--- src/rtl/fetch_pkg.sv ---
// Shared constants, slot type and pointer-width helpers for the fetch queue stage.
// Slot fields are sized for address/instruction widths up to 32 bits.
package fetch_pkg;

   localparam logic [31:0] NOP_INSN = 32'h0000_0013;

   localparam int FETCH_ADDR_W = 32;
   localparam int FETCH_INSN_W = 32;

   typedef struct packed {
      logic [FETCH_ADDR_W-1:0] pc;
      logic [FETCH_INSN_W-1:0] insn;
      logic                    filled;
   } fetch_slot_t;

   function automatic int fetch_ptr_w(input int depth);
      return (depth > 1) ? $clog2(depth) : 1;
   endfunction

   function automatic int fetch_cnt_w(input int depth);
      return $clog2(depth + 1);
   endfunction

endpackage

--- src/rtl/fetch_slot_fifo.sv ---
// DEPTH-slot fetch queue: slots are reserved at the tail when a request is accepted,
// filled in order by responses, and dequeued at the head once filled.
module fetch_slot_fifo
   import fetch_pkg::*;
#(
   parameter int ADDR_WIDTH = 32,
   parameter int INSN_WIDTH = 32,
   parameter int DEPTH      = 4,
   localparam int PTR_W     = fetch_ptr_w(DEPTH)
) (
   input  logic                  clk,
   input  logic                  rst,
   input  logic                  flush,
   input  logic                  reserve,
   input  logic [ADDR_WIDTH-1:0] reserve_pc,
   input  logic                  fill,
   input  logic [INSN_WIDTH-1:0] fill_data,
   input  logic                  dequeue,
   output logic                  head_valid,
   output logic [ADDR_WIDTH-1:0] head_pc,
   output logic [INSN_WIDTH-1:0] head_insn,
   output logic [PTR_W:0]        count,
   output logic [PTR_W:0]        pending
);

   localparam logic [PTR_W:0] PTR_ONE = (PTR_W+1)'(1);

   fetch_slot_t      slots [DEPTH];
   logic [PTR_W:0]   head_ptr;
   logic [PTR_W:0]   fill_ptr;
   logic [PTR_W:0]   tail_ptr;
   logic [PTR_W-1:0] head_idx;
   logic [PTR_W-1:0] fill_idx;
   logic [PTR_W-1:0] tail_idx;
   logic             can_fill;

   assign head_idx = head_ptr[PTR_W-1:0];
   assign fill_idx = fill_ptr[PTR_W-1:0];
   assign tail_idx = tail_ptr[PTR_W-1:0];

   // Extra wrap bit on each pointer distinguishes full from empty.
   assign count    = tail_ptr - head_ptr;
   assign pending  = tail_ptr - fill_ptr;
   assign can_fill = fill && (fill_ptr != tail_ptr);

   assign head_valid = (count != '0) && slots[head_idx].filled;
   assign head_pc    = ADDR_WIDTH'(slots[head_idx].pc);
   assign head_insn  = INSN_WIDTH'(slots[head_idx].insn);

   always_ff @(posedge clk or posedge rst) begin
      if (rst) begin
         head_ptr <= '0;
         fill_ptr <= '0;
         tail_ptr <= '0;
         for (int i = 0; i < DEPTH; i++) slots[i].filled <= 1'b0;
      end else if (flush) begin
         head_ptr <= '0;
         fill_ptr <= '0;
         tail_ptr <= '0;
         for (int i = 0; i < DEPTH; i++) slots[i].filled <= 1'b0;
      end else begin
         if (reserve) begin
            slots[tail_idx].pc     <= FETCH_ADDR_W'(reserve_pc);
            slots[tail_idx].filled <= 1'b0;
            tail_ptr               <= tail_ptr + PTR_ONE;
         end
         // A response is never for the slot reserved on the same edge.
         if (can_fill) begin
            slots[fill_idx].insn   <= FETCH_INSN_W'(fill_data);
            slots[fill_idx].filled <= 1'b1;
            fill_ptr               <= fill_ptr + PTR_ONE;
         end
         if (dequeue && head_valid) head_ptr <= head_ptr + PTR_ONE;
      end
   end

endmodule

--- src/rtl/fetch_queue_stage.sv ---
// Instruction-fetch stage: sequential PC generation, credit-limited pipelined memory
// requests, in-order fetch queue to Decode, redirect flush. Option: FETCH_PERF_EN.
module fetch_queue_stage
   import fetch_pkg::*;
#(
   parameter int                    ADDR_WIDTH = 32,
   parameter int                    INSN_WIDTH = 32,
   parameter int                    DEPTH      = 4,
   parameter logic [ADDR_WIDTH-1:0] RESET_PC   = '0
) (
   input  logic                  clk,
   input  logic                  rst,
   input  logic                  redirect_i,
   input  logic [ADDR_WIDTH-1:0] redirect_pc_i,
   output logic                  imem_req_valid_o,
   input  logic                  imem_req_ready_i,
   output logic [ADDR_WIDTH-1:0] imem_req_addr_o,
   input  logic                  imem_rsp_valid_i,
   input  logic [INSN_WIDTH-1:0] imem_rsp_data_i,
   output logic                  valid_d_o,
   input  logic                  ready_d_i,
   output logic [INSN_WIDTH-1:0] ins_d_o,
   output logic [ADDR_WIDTH-1:0] pc_d_o,
   output logic [ADDR_WIDTH-1:0] pc_4d_o
`ifdef FETCH_PERF_EN
   ,
   output logic [31:0]           perf_fetched_o,
   output logic [31:0]           perf_flush_o,
   output logic [31:0]           perf_dropped_o
`endif
);

   localparam int             PTR_W    = fetch_ptr_w(DEPTH);
   localparam int             DROP_W   = 16;
   localparam logic [PTR_W:0] FULL_CNT = (PTR_W+1)'(DEPTH);

   logic [ADDR_WIDTH-1:0] pc_q;
   logic [DROP_W-1:0]     drop_cnt;
   logic [DROP_W-1:0]     drop_next;
   logic [PTR_W:0]        count;
   logic [PTR_W:0]        pending;
   logic                  head_valid;
   logic [ADDR_WIDTH-1:0] head_pc;
   logic [INSN_WIDTH-1:0] head_insn;
   logic                  has_credit;
   logic                  accept;
   logic                  rsp_take;
   logic                  rsp_drop;
   logic                  deq;

   // Reserved-but-unfilled slots are the outstanding requests, so slot occupancy is the credit use.
   assign has_credit       = count < FULL_CNT;
   assign imem_req_valid_o = !rst && has_credit && !redirect_i;
   assign imem_req_addr_o  = pc_q;
   assign accept           = imem_req_valid_o && imem_req_ready_i;

   // A response on a redirect cycle belongs to a request being flushed, so it is discarded too.
   assign rsp_drop = imem_rsp_valid_i && ((drop_cnt != '0) || (redirect_i && (pending != '0)));
   assign rsp_take = imem_rsp_valid_i && !redirect_i && (drop_cnt == '0) && (pending != '0);
   assign deq      = head_valid && ready_d_i && !redirect_i;

   always_comb begin
      drop_next = drop_cnt - DROP_W'(rsp_drop);
      if (redirect_i) drop_next = drop_next + DROP_W'(pending);
   end

   always_ff @(posedge clk or posedge rst) begin
      if (rst) begin
         pc_q     <= RESET_PC;
         drop_cnt <= '0;
      end else begin
         if (redirect_i)  pc_q <= redirect_pc_i;
         else if (accept) pc_q <= pc_q + ADDR_WIDTH'(4);
         drop_cnt <= drop_next;
      end
   end

   fetch_slot_fifo #(
      .ADDR_WIDTH (ADDR_WIDTH),
      .INSN_WIDTH (INSN_WIDTH),
      .DEPTH      (DEPTH)
   ) u_slots (
      .clk        (clk),
      .rst        (rst),
      .flush      (redirect_i),
      .reserve    (accept),
      .reserve_pc (pc_q),
      .fill       (rsp_take),
      .fill_data  (imem_rsp_data_i),
      .dequeue    (deq),
      .head_valid (head_valid),
      .head_pc    (head_pc),
      .head_insn  (head_insn),
      .count      (count),
      .pending    (pending)
   );

   assign valid_d_o = head_valid;
   assign ins_d_o   = head_valid ? head_insn : INSN_WIDTH'(NOP_INSN);
   assign pc_d_o    = head_valid ? head_pc : '0;
   assign pc_4d_o   = head_valid ? head_pc + ADDR_WIDTH'(4) : '0;

`ifdef FETCH_PERF_EN
   always_ff @(posedge clk or posedge rst) begin
      if (rst) begin
         perf_fetched_o <= '0;
         perf_flush_o   <= '0;
         perf_dropped_o <= '0;
      end else begin
         if (deq && (perf_fetched_o != '1))        perf_fetched_o <= perf_fetched_o + 32'd1;
         if (redirect_i && (perf_flush_o != '1))   perf_flush_o   <= perf_flush_o + 32'd1;
         if (rsp_drop && (perf_dropped_o != '1))   perf_dropped_o <= perf_dropped_o + 32'd1;
      end
   end
`endif

endmodule

--- config.mk ---
export PLATFORM = asap7
export DESIGN_NAME = fetch_queue_stage
export DESIGN_NICKNAME = d
export VERILOG_FILES = /design/src/rtl/fetch_pkg.sv /design/src/rtl/fetch_slot_fifo.sv /design/src/rtl/fetch_queue_stage.sv
export SDC_FILE = /design/constraint.sdc
export NUM_CORES = 1
export LEC_CHECK = 0
export ABC_AREA = 1
export BUFFER_PORTS_ARGS = -buffer_cell BUFx3_ASAP7_75t_R
export CAP_MARGIN = 20
export CORE_UTILIZATION = 30
export CORNER = BC
export DETAILED_ROUTE_END_ITERATION = 10
export PLACE_DENSITY = 0.61
export SYNTH_ARGS = -nofsm -noshare
export SYNTH_HDL_FRONTEND = slang
export SYNTH_SLANG_ARGS = --single-unit
--- constraint.sdc ---
# times in ps, capacitances in fF
create_clock -name clk -period 360 [get_ports clk]
set_input_delay 0 -clock clk [delete_from_list [all_inputs] [get_ports clk]]
set_output_delay 0 -clock clk [all_outputs]
set_load 0.5 [all_outputs]
== After elaboration in Yosys (flattened, before gate mapping) ==
Cells that the tools add are included.
Word-level totals
  register bits after elaboration: 317
  bits in latches: 0
  memory bits (writable): 0
  ROM bits: 0
  bits of input ports: 70
  output and inout port bits: 130
  word-level logic and storage cells: 98
  memories: 0
Cells by class
  $add $sub $neg: 9
  multipliers: 0
  div/mod/pow operators: 0
  magnitude comparators: 6
  equality and inequality tests: 1
  shifts and indexed selects: 0
  muxes and demuxes: 34
  bitwise operators: 5
  reduce and logical (&&, ||, !) cells: 26
Operators by type and width (number)
  $bwmux 260: 4
  $mux 260: 3
  $demux 65 s2: 4
  $mux 65: 3
  $mux 32: 5
  $bmux 65 s2: 1
  $add 32x3->32 const B: 2
  $mux 33: 1
  $mux 3: 6
  $add 16x3->16: 1
  $logic_not 16->1: 1
  $mux 16: 1
  $reduce_bool 16->1: 1
  $sub 16x1->16: 1
  $logic_and 1x1->1: 15
  $add 3x1->3 const B: 3
  $ge 3x3->1 const B: 3
  $not 2->3: 3
  $lt 3x1->1 const B: 2
  $mux 1: 6
  $reduce_bool 2->1: 3
  $reduce_bool 3->1: 2
  $sub 3x3->3: 2
  $lt 3x3->1 const B: 1
  5 further kinds: 7

== Logic depth before layout (Yosys ltp) ==
Gate-level depths: netlist of the first run.
  word-level depth: 13
  mapped depth: 18
  gate-level depth less buffers: 17

== Hierarchy ==
From an unflattened synthesis of the first run, not the netlist that was laid out.
Second synthesis, totals
  cells, all modules: 2186
  area, all modules: 267.543 µm²
By module, submodules not included
  fetch_slot_fifo: times used 1, cells an instance 1573, area an instance 196.218 µm², sequential area each 79.578 µm²
  fetch_queue_stage: times used 1, cells an instance 613, area an instance 71.325 µm², sequential area each 18.196 µm²

== Worst setup path after synthesis of the first run ==
OpenSTA, ideal clock, no wires.
  path type: register to register
  start: reg drop_cnt[1]
  end: reg drop_cnt[10]
  library setup time: 14.7 ps
  arrival: 329.6 ps
  data required time: 345.3 ps
  setup slack: 15.7 ps
  stages on the path, launching flop included: 17
  buffers on the path: 0
  clock period less this slack: 344.3 ps
  path through: DFFASRHQNx1 -> NAND2x2 -> NOR2x2 -> NAND2x2 -> NOR2x2 -> AOI21x1 -> XOR2x2 -> OR2x2 -> FAx1 -> INVx1 -> FAx1 -> AND2x2 -> AND2x4 -> NAND2x2 -> NOR2x2 -> NAND2x1 -> XOR2x2
Between the ends
  word-level cells in the longest chain between the ends: 6
Ends and longest elaborated chain
  start, declared: RTL line fetch_queue_stage.sv:38  | logic [DROP_W-1:0] drop_cnt;
  start signal, assigned: RTL line fetch_queue_stage.sv:74  | drop_cnt <= drop_next;
  $reduce_bool 16->1: RTL line fetch_queue_stage.sv:58  | assign rsp_drop = imem_rsp_valid_i && ((drop_cnt != '0) || (redirect_i && (pending != '0)));
  $logic_or 1x1->1: RTL line fetch_queue_stage.sv:58
  $logic_and 1x1->1: RTL line fetch_queue_stage.sv:58
  $sub 16x1->16 *: RTL line fetch_queue_stage.sv:63  | drop_next = drop_cnt - DROP_W'(rsp_drop);
  $add 16x3->16: RTL line fetch_queue_stage.sv:64  | if (redirect_i) drop_next = drop_next + DROP_W'(pending);
  $mux 16 *: RTL line fetch_queue_stage.sv:64
  via drop_next[10]: RTL line fetch_queue_stage.sv:39  | logic [DROP_W-1:0] drop_next;
The timed path passes the listed nets; every way through them passes the cells marked *.
A chain may end at the register's enable or synchronous reset.

== Worst setup path after layout of the first run ==
  start: reg u_slots.head_ptr[0]
  end: out pc_4d_o[15]
Between the ends
  word-level cells in the longest chain between the ends: 6
  elaborated cells on any way between the ends: 9
  those cells by class: add/sub (2); mux (4); bitwise (1); reduce/logical (2)
Ends and longest elaborated chain
  start, declared: RTL line fetch_slot_fifo.sv:29  | logic [PTR_W:0] head_ptr;
  start signal, assigned: RTL line fetch_slot_fifo.sv:73  | if (dequeue && head_valid) head_ptr <= head_ptr + PTR_ONE;
  $not 2->3 (implied by the code): RTL line fetch_slot_fifo.sv:46, fetch_slot_fifo.sv:47
  $bmux 65 s2: RTL line fetch_slot_fifo.sv:46, fetch_slot_fifo.sv:47
  $mux 65 (2 in a row)
  $add 32x3->32 or $logic_and 1x1->1 (tied branches): RTL line fetch_queue_stage.sv:101, fetch_slot_fifo.sv:46
  $mux 32 *: RTL line fetch_queue_stage.sv:101  | assign pc_4d_o = head_valid ? head_pc + ADDR_WIDTH'(4) : '0;
  end, declared: RTL line fetch_queue_stage.sv:24  | output logic [ADDR_WIDTH-1:0] pc_4d_o
Mark *: on every way between the ends. The rest lies on a longest branch, timed or not. The select of a mux whose other input is x is not followed.

==> flow_metrics.tcl, run 1 <==
set metrics [dict create \
    synth_top_cells_by_count "301 x INVx1, 286 x AO21x1, 269 x OA21x2" \
    status "finished with violations" \
    p_sw_w 0.001074 \
    rsz0062_at_grt "yes" \
    grt_pass1_wl_um 9693 \
    arrival_ps 363 \
    dp_cells 2506 \
    switching_share_pct 29.88 \
    p_leak_nw 215.8 \
    use_m3_pct 15.94 \
    grt_busiest_layer "M2" \
    timing_worst_setup_path_type "reg -> out" \
    hpwl_um 4307 \
    synth_top_area_share_pct 29.76 \
    dieArea_sq_um 955.6 \
    drive_gt1_share_pct 42.33 \
    wirelength_um 6372 \
    post-route-min-period_ps 362.8 \
    firstDrtPassIters 4 \
    num_antenna_cells 0 \
    vias 19540 \
    ioPinCount 200 \
    clock_latency_ps 69 \
    pwr-share-comb_pct 26.4 \
    synth-async-reset-ratio_pct 19.24 \
    portBuffers 199 \
    root_buffer "BUFx8" \
    finalNonFillerCells 2926 \
    clkPwrFrac_pct 28.6 \
    worstMarginPinSlew_ps 238.3 \
    ir_worst_vdd_v 0.005429 \
    drv_slew 0 \
    drc 0 \
    synth.most_common_cell "INVx1" \
    cts_max_level 1 \
    row_count 106 \
    setup_violations 1 \
    clock_skew_ps 7.090 \
    syn_inst 2052 \
    final_util_pct 38.02 \
    syn_area_sq_um 250.8 \
    clockBufferDepth 3 \
    initial_core_util_pct 30.39 \
    endpoint_kind "primary output" \
    syn-mean-instance-area_sq_um 0.1222 \
    synth_top_cell_by_area "DFFHQNx1" \
    fin_ws_ps -2.769 \
    pwr_density_cell_mw_per_mm2 11460 \
    fin_crit_sh_pct 100.8 \
    grt_pass1_vias 18300 \
    cts_tree "built" \
    routabilityCongestion 0.5531 \
    yosys_warnings 5 \
    die_w_um 30.91 \
    finalHoldWorstSlack_ps -1.151 \
    synth-seq-cells 317 \
    violations "negative hold slack, negative setup slack" \
    crit_fanout 44 \
    startpoint_type "flop" \
    drt_iter0_markers 318 \
    drv_cap 0 \
    wl_per_cell_um 2.178 \
    layout.nets 2722 \
    grt_start_max_net_pins 62 \
    grt_use_m2_pct 19.23 \
    yosysSeqAreaShare_pct 38.98 \
    power_frac_seq_pct 45.0 \
    ys.flop_type "DFFHQNx1" \
    die_height_um 30.91 \
    cts_buffers 18 \
    core_sq_um 825.3 \
    synth_area_leaders "DFFHQNx1 30%, OA21x2 11%, AO21x1 10%, DFFASRHQNx1 9.2%, NOR2x1 8.6%" \
    cp.required_ps 360 \
    drtAntennaViolNets 0 \
    cts_sinks 317 \
    hold_class "in -> async" \
    path_clk_slew_ps 18 \
    fillCellCount 3976 \
    viasPerCell 6.677 \
    synth.distinct_cells 45 \
    grtUsagem4_pct 1.670 \
    clock.fmax_ghz 2.757 \
    grt_usage_pct 7.857 \
    internal_power_w 0.002521 \
    final-hold-violation-count 1 \
    syn2layout_area_growth_pct 25.11 \
    slew_headroom_pct 25.55 \
    grt-ovfl-total 0 \
]
what timing repair did:
action	in CTS	in global routing
setup endpoints to repair	68	63
cloned	7	0
gates resized for setup	43	25
setup buffers	32	12
endpoints found under the hold margin	241	0
pin swaps	23	23
hold buffers	339	0
flip-flops by register name (all words and copies together), names as in the netlist:
signal            count
u_slots.head_ptr      3
u_slots.slots       260
u_slots.fill_ptr      3
imem_req_addr_o      32
drop_cnt             16
u_slots.tail_ptr      3
metrics by stage:
step / TNS (ps) / total power [W] / instance area, sq um / setup WS [ps]
5_1_grt: -77.39 / 0.003689 / 313.8 / -13.75
3_5_place_dp: 0 / 0.002483 / 274.6 / 19.40
2_1_floorplan: 0 / 0.002350 / 253.4 / 15.74
6_report: -2.769 / 0.003595 / 313.8 / -2.769
3_3_place_gp: 0 / 0.002475 / 274.6 / 20.36
4_1_cts: -8.378 / 0.003593 / 311.7 / -3.644
cell type report:
cell class	count	area [sq um]	share of cell area, %
Multi-Input combinational cell	1297	130.3	41.52
Clock buffer	29	7.130	2.272
Clock inverter	2	0.1312	0.04182
Inverter	312	13.98	4.456
Sequential cell	317	97.77	31.16
Timing Repair inverter	3	0.3353	0.1069
Tap cell	266	7.757	2.472
Tie cell	61	2.668	0.8503
Timing Repair Buffer	639	53.71	17.12
worst max-delay path, stage by stage (launching register included):
cell	delay (ps)
DFFASRHQNx1	46
BUFx6f	19
BUFx12f	15
INVx5	9
BUFx10	20
AO21x1	19
AO21x1	11
AND2x2	21
NOR2x2	17
BUFx6f	21
AND2x2	23
AO21x1	16
AND2x2	15
BUFx3	12
kinds of logic (layout without fill, tap and decap cells):
kind of cell,Yosys count,in the layout,synth area share (%)
compound gates,651,651,25.81
xor+xnor,41,41,2.662
fa+ha+maj,3,3,0.2442
buf+inv,437,985,9.580
flops,317,317,38.98
other cells,1,61,0.01744
simple gates,602,602,22.71
power by group through the flow:
stage	Combinational (W)	Sequential [W]	Clock (W)
5_1_grt	0.000991	0.00162	0.00107
6_report	0.000948	0.00162	0.00103
3_5_place_dp	0.000822	0.00166	0
2_1_floorplan	0.000704	0.00165	0
3_3_place_gp	0.000815	0.00166	0
4_1_cts	0.000935	0.00162	0.00104
placed cells by master (no fill, tap or decap), types with 11 or more instances in the layout:
cell type and n:
BUFx2 342, INVx1 299, AO21x1 286, OA21x2 269, BUFx3 263, DFFHQNx1 256, NOR2x1 244, NAND2x1 155
AND2x2 67, DFFASRHQNx1 61, TIEHIx1 61, AND3x1 47, XOR2x2 30, BUFx6f 29, NAND2x2 26, OAI21x1 21
AOI21x1 18, NOR2x2 17, BUFx16f 16, AO22x1 15, AO32x1 11
routing by layer:
layer  routed length, um  share of wire [%]
M2                  2709                 43
M3                  3020                 47
M4                   502                7.9
M5                   140                2.2
M6                     0                  0
M7                     0                  0
path summary, 6_finish.rpt:
path	end	slack, ps	from	cells past startpoint
setup / recovery	pc_4d_o[15]	-3	u_slots.head_ptr[0]	13
hold / removal	drop_cnt[7]	-1	rst	4
setup reg to reg	drop_cnt[10]	12	drop_cnt[1]	16
hold reg to reg	u_slots.slots[110]	44	u_slots.slots[110]	2
max in group asynchronous	drop_cnt[15]	299	rst	4
min in group clk	imem_req_addr_o[30]	2	redirect_pc_i[30]	7
No activity file was read; power rests on OpenSTA's default activity.
==> run 2: changes to the inputs <==
--- a/config.mk
+++ b/config.mk
@@ -8,10 +8,10 @@
 export ABC_AREA = 1
 export BUFFER_PORTS_ARGS = -buffer_cell BUFx3_ASAP7_75t_R
 export CAP_MARGIN = 20
-export CORE_UTILIZATION = 30
+export CORE_UTILIZATION = 35
 export CORNER = BC
 export DETAILED_ROUTE_END_ITERATION = 10
-export PLACE_DENSITY = 0.61
+export PLACE_DENSITY = 0.67
 export SYNTH_ARGS = -nofsm -noshare
 export SYNTH_HDL_FRONTEND = slang
 export SYNTH_SLANG_ARGS = --single-unit
==> run 2 against run 1 <==
Effect of this change:
- the flow now finishes without violations
- power is 0.44% higher
- worst setup slack better by 4.7 ps
- sequential cell count stayed put
- clock power hardly changed
- clock skew is 4.7 ps higher
- sequential power hardly changed
- via count is 0.97% lower
- global-route usage is 0.82 points higher
- cell count is 1.2% lower
- critical path type unchanged
- fmax is 1.3% higher
- worst hold slack better by 1.7 ps
==> flow_metrics.tcl, run 2 (synthesis gave the netlist of run 1 again) <==
set metrics [dict create \
    cts_tree "built" \
    fillCellCount 3503 \
    cts_buffers 18 \
    clkPwrFrac_pct 29.5 \
    setup_violations 0 \
    critPathTopFamily "buffers and inverters" \
    firstDrtPassIters 4 \
    clockBufferDepth 3 \
    initial_core_util_pct 35.46 \
    path_clk_slew_ps 18 \
    critPathLaunch "u_slots.head_ptr[0]" \
    clock_latency_ps 73 \
    crit-reg2reg-launch "u_slots.head_ptr[0]" \
    grtUsagem4_pct 1.941 \
    switching_share_pct 29.64 \
    slew_headroom_pct 29.80 \
    internal_power_w 0.002540 \
    pwr-share-comb_pct 25.7 \
    cp.required_ps 360 \
    vias 19350 \
    die_w_um 28.77 \
    cts_max_level 1 \
    post-route-min-period_ps 358.1 \
    drv_cap 0 \
    drt_iter0_markers 373 \
    ir_worst_vdd_v 0.007608 \
    clock_skew_ps 11.77 \
    largest_register_ffs 260 \
    root_buffer "BUFx8" \
    power_frac_seq_pct 44.8 \
    p_leak_nw 213.9 \
    multiInputGateArea_sq_um 129.7 \
    finalHoldWorstSlack_ps 0.5588 \
    fin_crit_sh_pct 99.46 \
    status "completed" \
    largest_register "u_slots.slots" \
    drtAntennaViolNets 0 \
    wl_per_cell_um 2.112 \
    cp_cell_sequence "BUFx6f, INVx8, BUFx3, BUFx6f, AO21x1, AO21x1, AND2x2, NOR2x2, BUFx16f, AND2x2, AND3x1, OA21x2, BUFx3" \
    p_sw_w 0.001070 \
    path_depth 13 \
    ioPinCount 200 \
    drive_gt1_share_pct 41.91 \
    num_antenna_cells 0 \
    rsz0062_at_grt "yes" \
    syn2layout_area_growth_pct 24.32 \
    portBuffers 199 \
    design_area_sq_um 311.8 \
    die_height_um 28.77 \
    crit_fanout 25 \
    timing_worst_setup_path_type "reg -> out" \
    dp_cells 2477 \
    grt_busiest_layer "M2" \
    core_sq_um 707.3 \
    place_area_sq_um 273.3 \
    grt_usage_pct 8.672 \
    grt_use_m2_pct 20.95 \
    arrival_ps 358 \
    regToRegEndpoint "imem_req_addr_o[22]" \
    worstMarginPinSlew_ps 224.7 \
    drv_slew 0 \
    hold_class "in -> async" \
    endpoint_kind "primary output" \
    final-hold-violation-count 0 \
    grt-ovfl-total 0 \
    grt_pass1_wl_um 9378 \
    critPathCapture "pc_4d_o[28]" \
    finalNonFillerCells 2890 \
    drc 0 \
    hpwl_um 4064 \
    routabilityCongestion 0.5575 \
    startpoint_type "flop" \
    grt_pass1_vias 18060 \
    layout.nets 2708 \
    mostFrequentLayoutCells "342 x BUFx2, 298 x INVx1, 286 x AO21x1" \
    reg2reg_depth 15 \
    crit_path_max_incr_delay_ps 43 \
    use_m3_pct 17.71 \
    setup_tns_ps 0 \
    regArea_sq_um 97.77 \
    r2r_slack_ps 13 \
    viasPerCell 6.695 \
    path_buf_inv 6 \
    grt_start_max_net_pins 62 \
    row_count 98 \
    clock.fmax_ghz 2.793 \
    cts_sinks 317 \
    slowest_stage "DFFASRHQNx1" \
    mostFrequentLayoutCell "BUFx2" \
    dieArea_sq_um 827.7 \
    pwr_density_cell_mw_per_mm2 11580 \
    wirelength_um 6104 \
]
==> run 2: cell count changes in the layout (fill, tap and decap cells not counted), moves of 3 or more <==
| cell | change |
|---|---|
| AND2x2 | +3 |
| AND2x4 | -3 |
| BUFx24 | +3 |
| BUFx3 | -15 |
| BUFx4 | +4 |
| BUFx6f | -7 |
| INVx3 | +3 |
==> run 2: area by class of cell <==
class,instances,area share (%)
tie cells,61,0.8557
inverters,312,4.494
clock inverters,5,0.1450
multi-input cells,1297,41.61
well taps,246,2.301
repair buffers,628,16.94
flip-flops and latches,317,31.36
clock buffers,24,2.305
==> run 2: worst min-delay path by stage <==
stage | start | end | slack [ps] | cells after the start
2_1_floorplan | redirect_pc_i[31] | imem_req_addr_o[31] | 1 | 2
3_3_place_gp | redirect_pc_i[4] | imem_req_addr_o[4] | 14 | 2
3_5_place_dp | redirect_pc_i[4] | imem_req_addr_o[4] | 14 | 2
4_1_cts | redirect_pc_i[23] | imem_req_addr_o[23] | 0.1 | 7
5_1_grt | imem_rsp_valid_i | u_slots.fill_ptr[1] | 0.6 | 6
6_report | rst | drop_cnt[8] | 0.6 | 4
==> run 2: worst reg2reg max path, stage delays in order (launching register included) <==
cell         delay, ps
DFFASRHQNx1         43
BUFx6f              18
INVx8                8
BUFx3               17
BUFx3               15
AO22x1              23
NAND2x1             10
XNOR2x2             23
AND3x4              22
BUFx6f              30
NOR2x2              23
BUFx4f              28
AO22x1              39
BUFx2               14
AO21x1              15
BUFx2               13
==> run 2: power groups by stage <==
stage | clock network (W) | registers (W) | logic (W)
CTS | 0.00108 | 0.00162 | 0.000919
global route | 0.00111 | 0.00163 | 0.000971
global placement | 0 | 0.00166 | 0.000808
floorplan | 0 | 0.00165 | 0.000704
finish | 0.00106 | 0.00162 | 0.000927
detailed placement | 0 | 0.00166 | 0.000814
==> run 2: per-layer routing <==
layer  wire, um  up-vias
M3         2926      980
M5          151        0
M1            -     7638
M2         2457    10590
M7            0        -
M4          568      138
M6            0        0
==> run 2: metrics by stage <==
| stage | power, W | utilization [%] | setup WS, ps |
|---|---|---|---|
| floorplan | 0.002350 | - | 15.74 |
| global placement | 0.002467 | 38.64 | 22.50 |
| detailed placement | 0.002476 | 38.64 | 18.23 |
| CTS | 0.003616 | 43.88 | -2.293 |
| global route | 0.003705 | 44.09 | -11.10 |
| finish | 0.003611 | 44.09 | 1.932 |
==> run 2: timing repair <==
action	4_1_cts	5_1_grt
hold endpoints to repair	241	4
setup buffers	28	6
pin swaps	16	13
setup endpoints to repair	22	24
gates resized for setup	36	11
gates cloned	7	2
hold buffers	337	4
==> run 3: changes to the inputs <==
--- a/config.mk
+++ b/config.mk
@@ -11,7 +11,7 @@
 export CORE_UTILIZATION = 35
 export CORNER = BC
 export DETAILED_ROUTE_END_ITERATION = 10
-export PLACE_DENSITY = 0.67
+export PLACE_DENSITY = 0.65
 export SYNTH_ARGS = -nofsm -noshare
 export SYNTH_HDL_FRONTEND = slang
 export SYNTH_SLANG_ARGS = --single-unit
==> constraint.sdc (replaced) <==
# times in ps, capacitances in fF
create_clock -name clk -period 330 [get_ports clk]
set_input_delay 0 -clock clk [delete_from_list [all_inputs] [get_ports clk]]
set_output_delay 0 -clock clk [all_outputs]
set_load 0.5 [all_outputs]
==> run 3 against run 2 <==
Effect of this change:
- cell count is 1.9% higher
- core utilization is 0.82 points higher
- the flow now finishes with violations (negative setup slack)
- first-iteration DRC count is 10% lower
- clock power up 6%
- global-route usage about the same
- sequential share of layout area decreased by 0.58 points
- via count is 1.5% higher
- critical path depth grew 3
- sequential cell count is the same
- register-to-register slack worse by 12 ps
- wire length grew 1.6%
==> flow_metrics.tcl, run 3 (synthesis gave the netlist of run 1 again) <==
set metrics [dict create \
    drv_cap 0 \
    cts_sinks 317 \
    hold_depth 7 \
    p_sw_w 0.001198 \
    final_util_pct 44.91 \
    ioPinCount 200 \
    worstHoldStart "redirect_pc_i[1]" \
    hold_end "imem_req_addr_o[1]" \
    drtAntennaViolNets 0 \
    place_area_sq_um 276.0 \
    path_buf_inv 6 \
    syn2layout_area_growth_pct 26.65 \
    largest_register_ffs 260 \
    hpwl_um 4136 \
    grt-ovfl-total 0 \
    crit_path_max_incr_delay_ps 43 \
    timing_worst_setup_path_type "reg -> out" \
    grt_start_max_net_pins 62 \
    core_sq_um 707.3 \
    row_count 98 \
    root_buffer "BUFx8" \
    drive_gt1_share_pct 43.33 \
    post-route-min-period_ps 360.4 \
    power_frac_seq_pct 44.6 \
    hold_class "in -> reg" \
    dieArea_sq_um 827.7 \
    dr_wl_m3_um 2927 \
    wirelength_um 6201 \
    clkPwrFrac_pct 28.4 \
    critPathTopFamily "simple AND/OR/NAND/NOR gates" \
    cts_max_level 1 \
    clock.fmax_ghz 2.775 \
    pwr-share-comb_pct 27.0 \
    path_clk_slew_ps 22 \
    crit_fanout 17 \
    route.m4.wl_um 576 \
    worstMarginPinSlew_ps 219.2 \
    num_antenna_cells 0 \
    cp.required_ps 330 \
    firstDrtPassIters 5 \
    fin_crit_sh_pct 109.2 \
    mostFrequentLayoutCell "BUFx2" \
    setup_violations 29 \
    grt_pass1_vias 18190 \
    reg2reg_depth 16 \
    endpoint_kind "primary output" \
    die_height_um 28.77 \
    cts_tree "built" \
    finalHoldWorstSlack_ps 2.752 \
    portBuffers 199 \
    rsz0062_at_grt "yes" \
    die_w_um 28.77 \
    vias 19630 \
    routabilityCongestion 0.5556 \
    wl_per_cell_um 2.106 \
    clock_latency_ps 70 \
    grt_pass1_wl_um 9413 \
    drt_iter0_markers 335 \
    arrival_ps 360 \
    largest_register "u_slots.slots" \
    r2r_slack_ps 0.4 \
    switching_share_pct 30.38 \
    fillCellCount 3557 \
    cp_cell_sequence "BUFx6f, BUFx10, BUFx12f, AO21x1, AO21x1, NAND2x2, NAND2x1, INVx1, NAND3x1, OR4x1, NOR2x2, NAND2x2, INVx3, AO21x1, NOR2x1, BUFx3" \
    initial_core_util_pct 35.46 \
    grt_usage_pct 8.678 \
    layout.nets 2759 \
    internal_power_w 0.002745 \
    drc 0 \
    place_ws_ps -1.487 \
    fin_ws_ps -30.37 \
    design_area_sq_um 317.6 \
    status "finished with violations" \
    p_leak_nw 221.1 \
    regToRegEndpoint "drop_cnt[10]" \
    pwr_density_cell_mw_per_mm2 12410 \
    drv_slew 0 \
    slew_headroom_pct 31.50 \
    viasPerCell 6.669 \
    ir_worst_vdd_v 0.005510 \
    mostFrequentLayoutCells "342 x BUFx2, 295 x INVx1, 286 x AO21x1, 286 x BUFx3, 269 x OA21x2" \
    clockBufferDepth 3 \
    cp_common_cell "AO21x1" \
    startpoint_type "flop" \
    violations "negative setup slack" \
    slowest_stage "DFFASRHQNx1" \
    wl_m2_um 2543 \
    crit-reg2reg-launch "drop_cnt[8]" \
    final-hold-violation-count 0 \
    setup_tns_ps -299.4 \
    clock_skew_ps 8.099 \
    cts_buffers 18 \
]
-- run 3: changes by cell type in the layout (fill, tap and decap cells not counted), sizes merged --
cell | previous run | this run
INV | 317 | 321
BUF | 652 | 701
CKINVDC | 0 | 1
-- run 3: per-stage QoR --
stage                     total power (W)  std cells
after floorplan                  0.002564       2112
after global placement           0.002715       2506
after detailed placement         0.002726       2506
after CTS                        0.003933       2921
after global routing             0.004044       2944
final                            0.003943       2944
-- run 3: power by group through the flow --
stage | clock (W) | sequential [W] | combinational [W]
after floorplan | 0 | 0.00180 | 0.000768
after global placement | 0 | 0.00180 | 0.000910
after detailed placement | 0 | 0.00181 | 0.000919
after CTS | 0.00113 | 0.00176 | 0.00104
after global routing | 0.00116 | 0.00177 | 0.00111
final | 0.00112 | 0.00176 | 0.00106
-- run 3: routing by layer --
metal / part of all wire, % / vias up / GRT usage [%]
M7: 0 / - / 0
M3: 47 / 1036 / 17.39
M4: 9.3 / 157 / 1.858
M6: 0 / 0 / 0
M2: 41 / 10700 / 21.45
M1: - / 7742 / -
M5: 2.5 / 0 / 1.536
-- run 3: final cells by class --
type	instances	area [sq um]	share of cell area (%)
well taps	246	7.173	2.258
repair buffers	678	57.87	18.22
inverters	312	14.01	4.411
tie cells	61	2.668	0.8400
clock inverters	9	1.006	0.3167
flip-flops and latches	317	97.77	30.78
repair inverters	1	0.05832	0.01836
clock buffers	23	6.474	2.038
multi-input cells	1297	130.6	41.12
-- run 3: how the worst max path moves through the flow --
stage,from,slack (ps),endpoint,cells after the start
floorplan,drop_cnt[1],-13,drop_cnt[10],16
global placement,drop_cnt[2],1,drop_cnt[10],16
detailed placement,drop_cnt[2],-1,drop_cnt[10],16
CTS,u_slots.head_ptr[0],-31,pc_4d_o[29],17
global route,u_slots.head_ptr[0],-43,pc_4d_o[29],16
finish,u_slots.head_ptr[0],-30,pc_4d_o[29],16
-- run 3: timing repair --
item / 4_1_cts / 5_1_grt
setup buffers: 35 / 17
pin swaps: 28 / 16
hold endpoints to repair: 248 / 2
hold buffers: 340 / 2
endpoints found under the setup margin: 100 / 97
gates cloned: 8 / 5
gates resized for setup: 52 / 32
-- run 3: worst min-delay path, delay by kind of cell --
family | cells | cell delay [ps]
compound gates | 1 | 13
buf+inv | 6 | 74
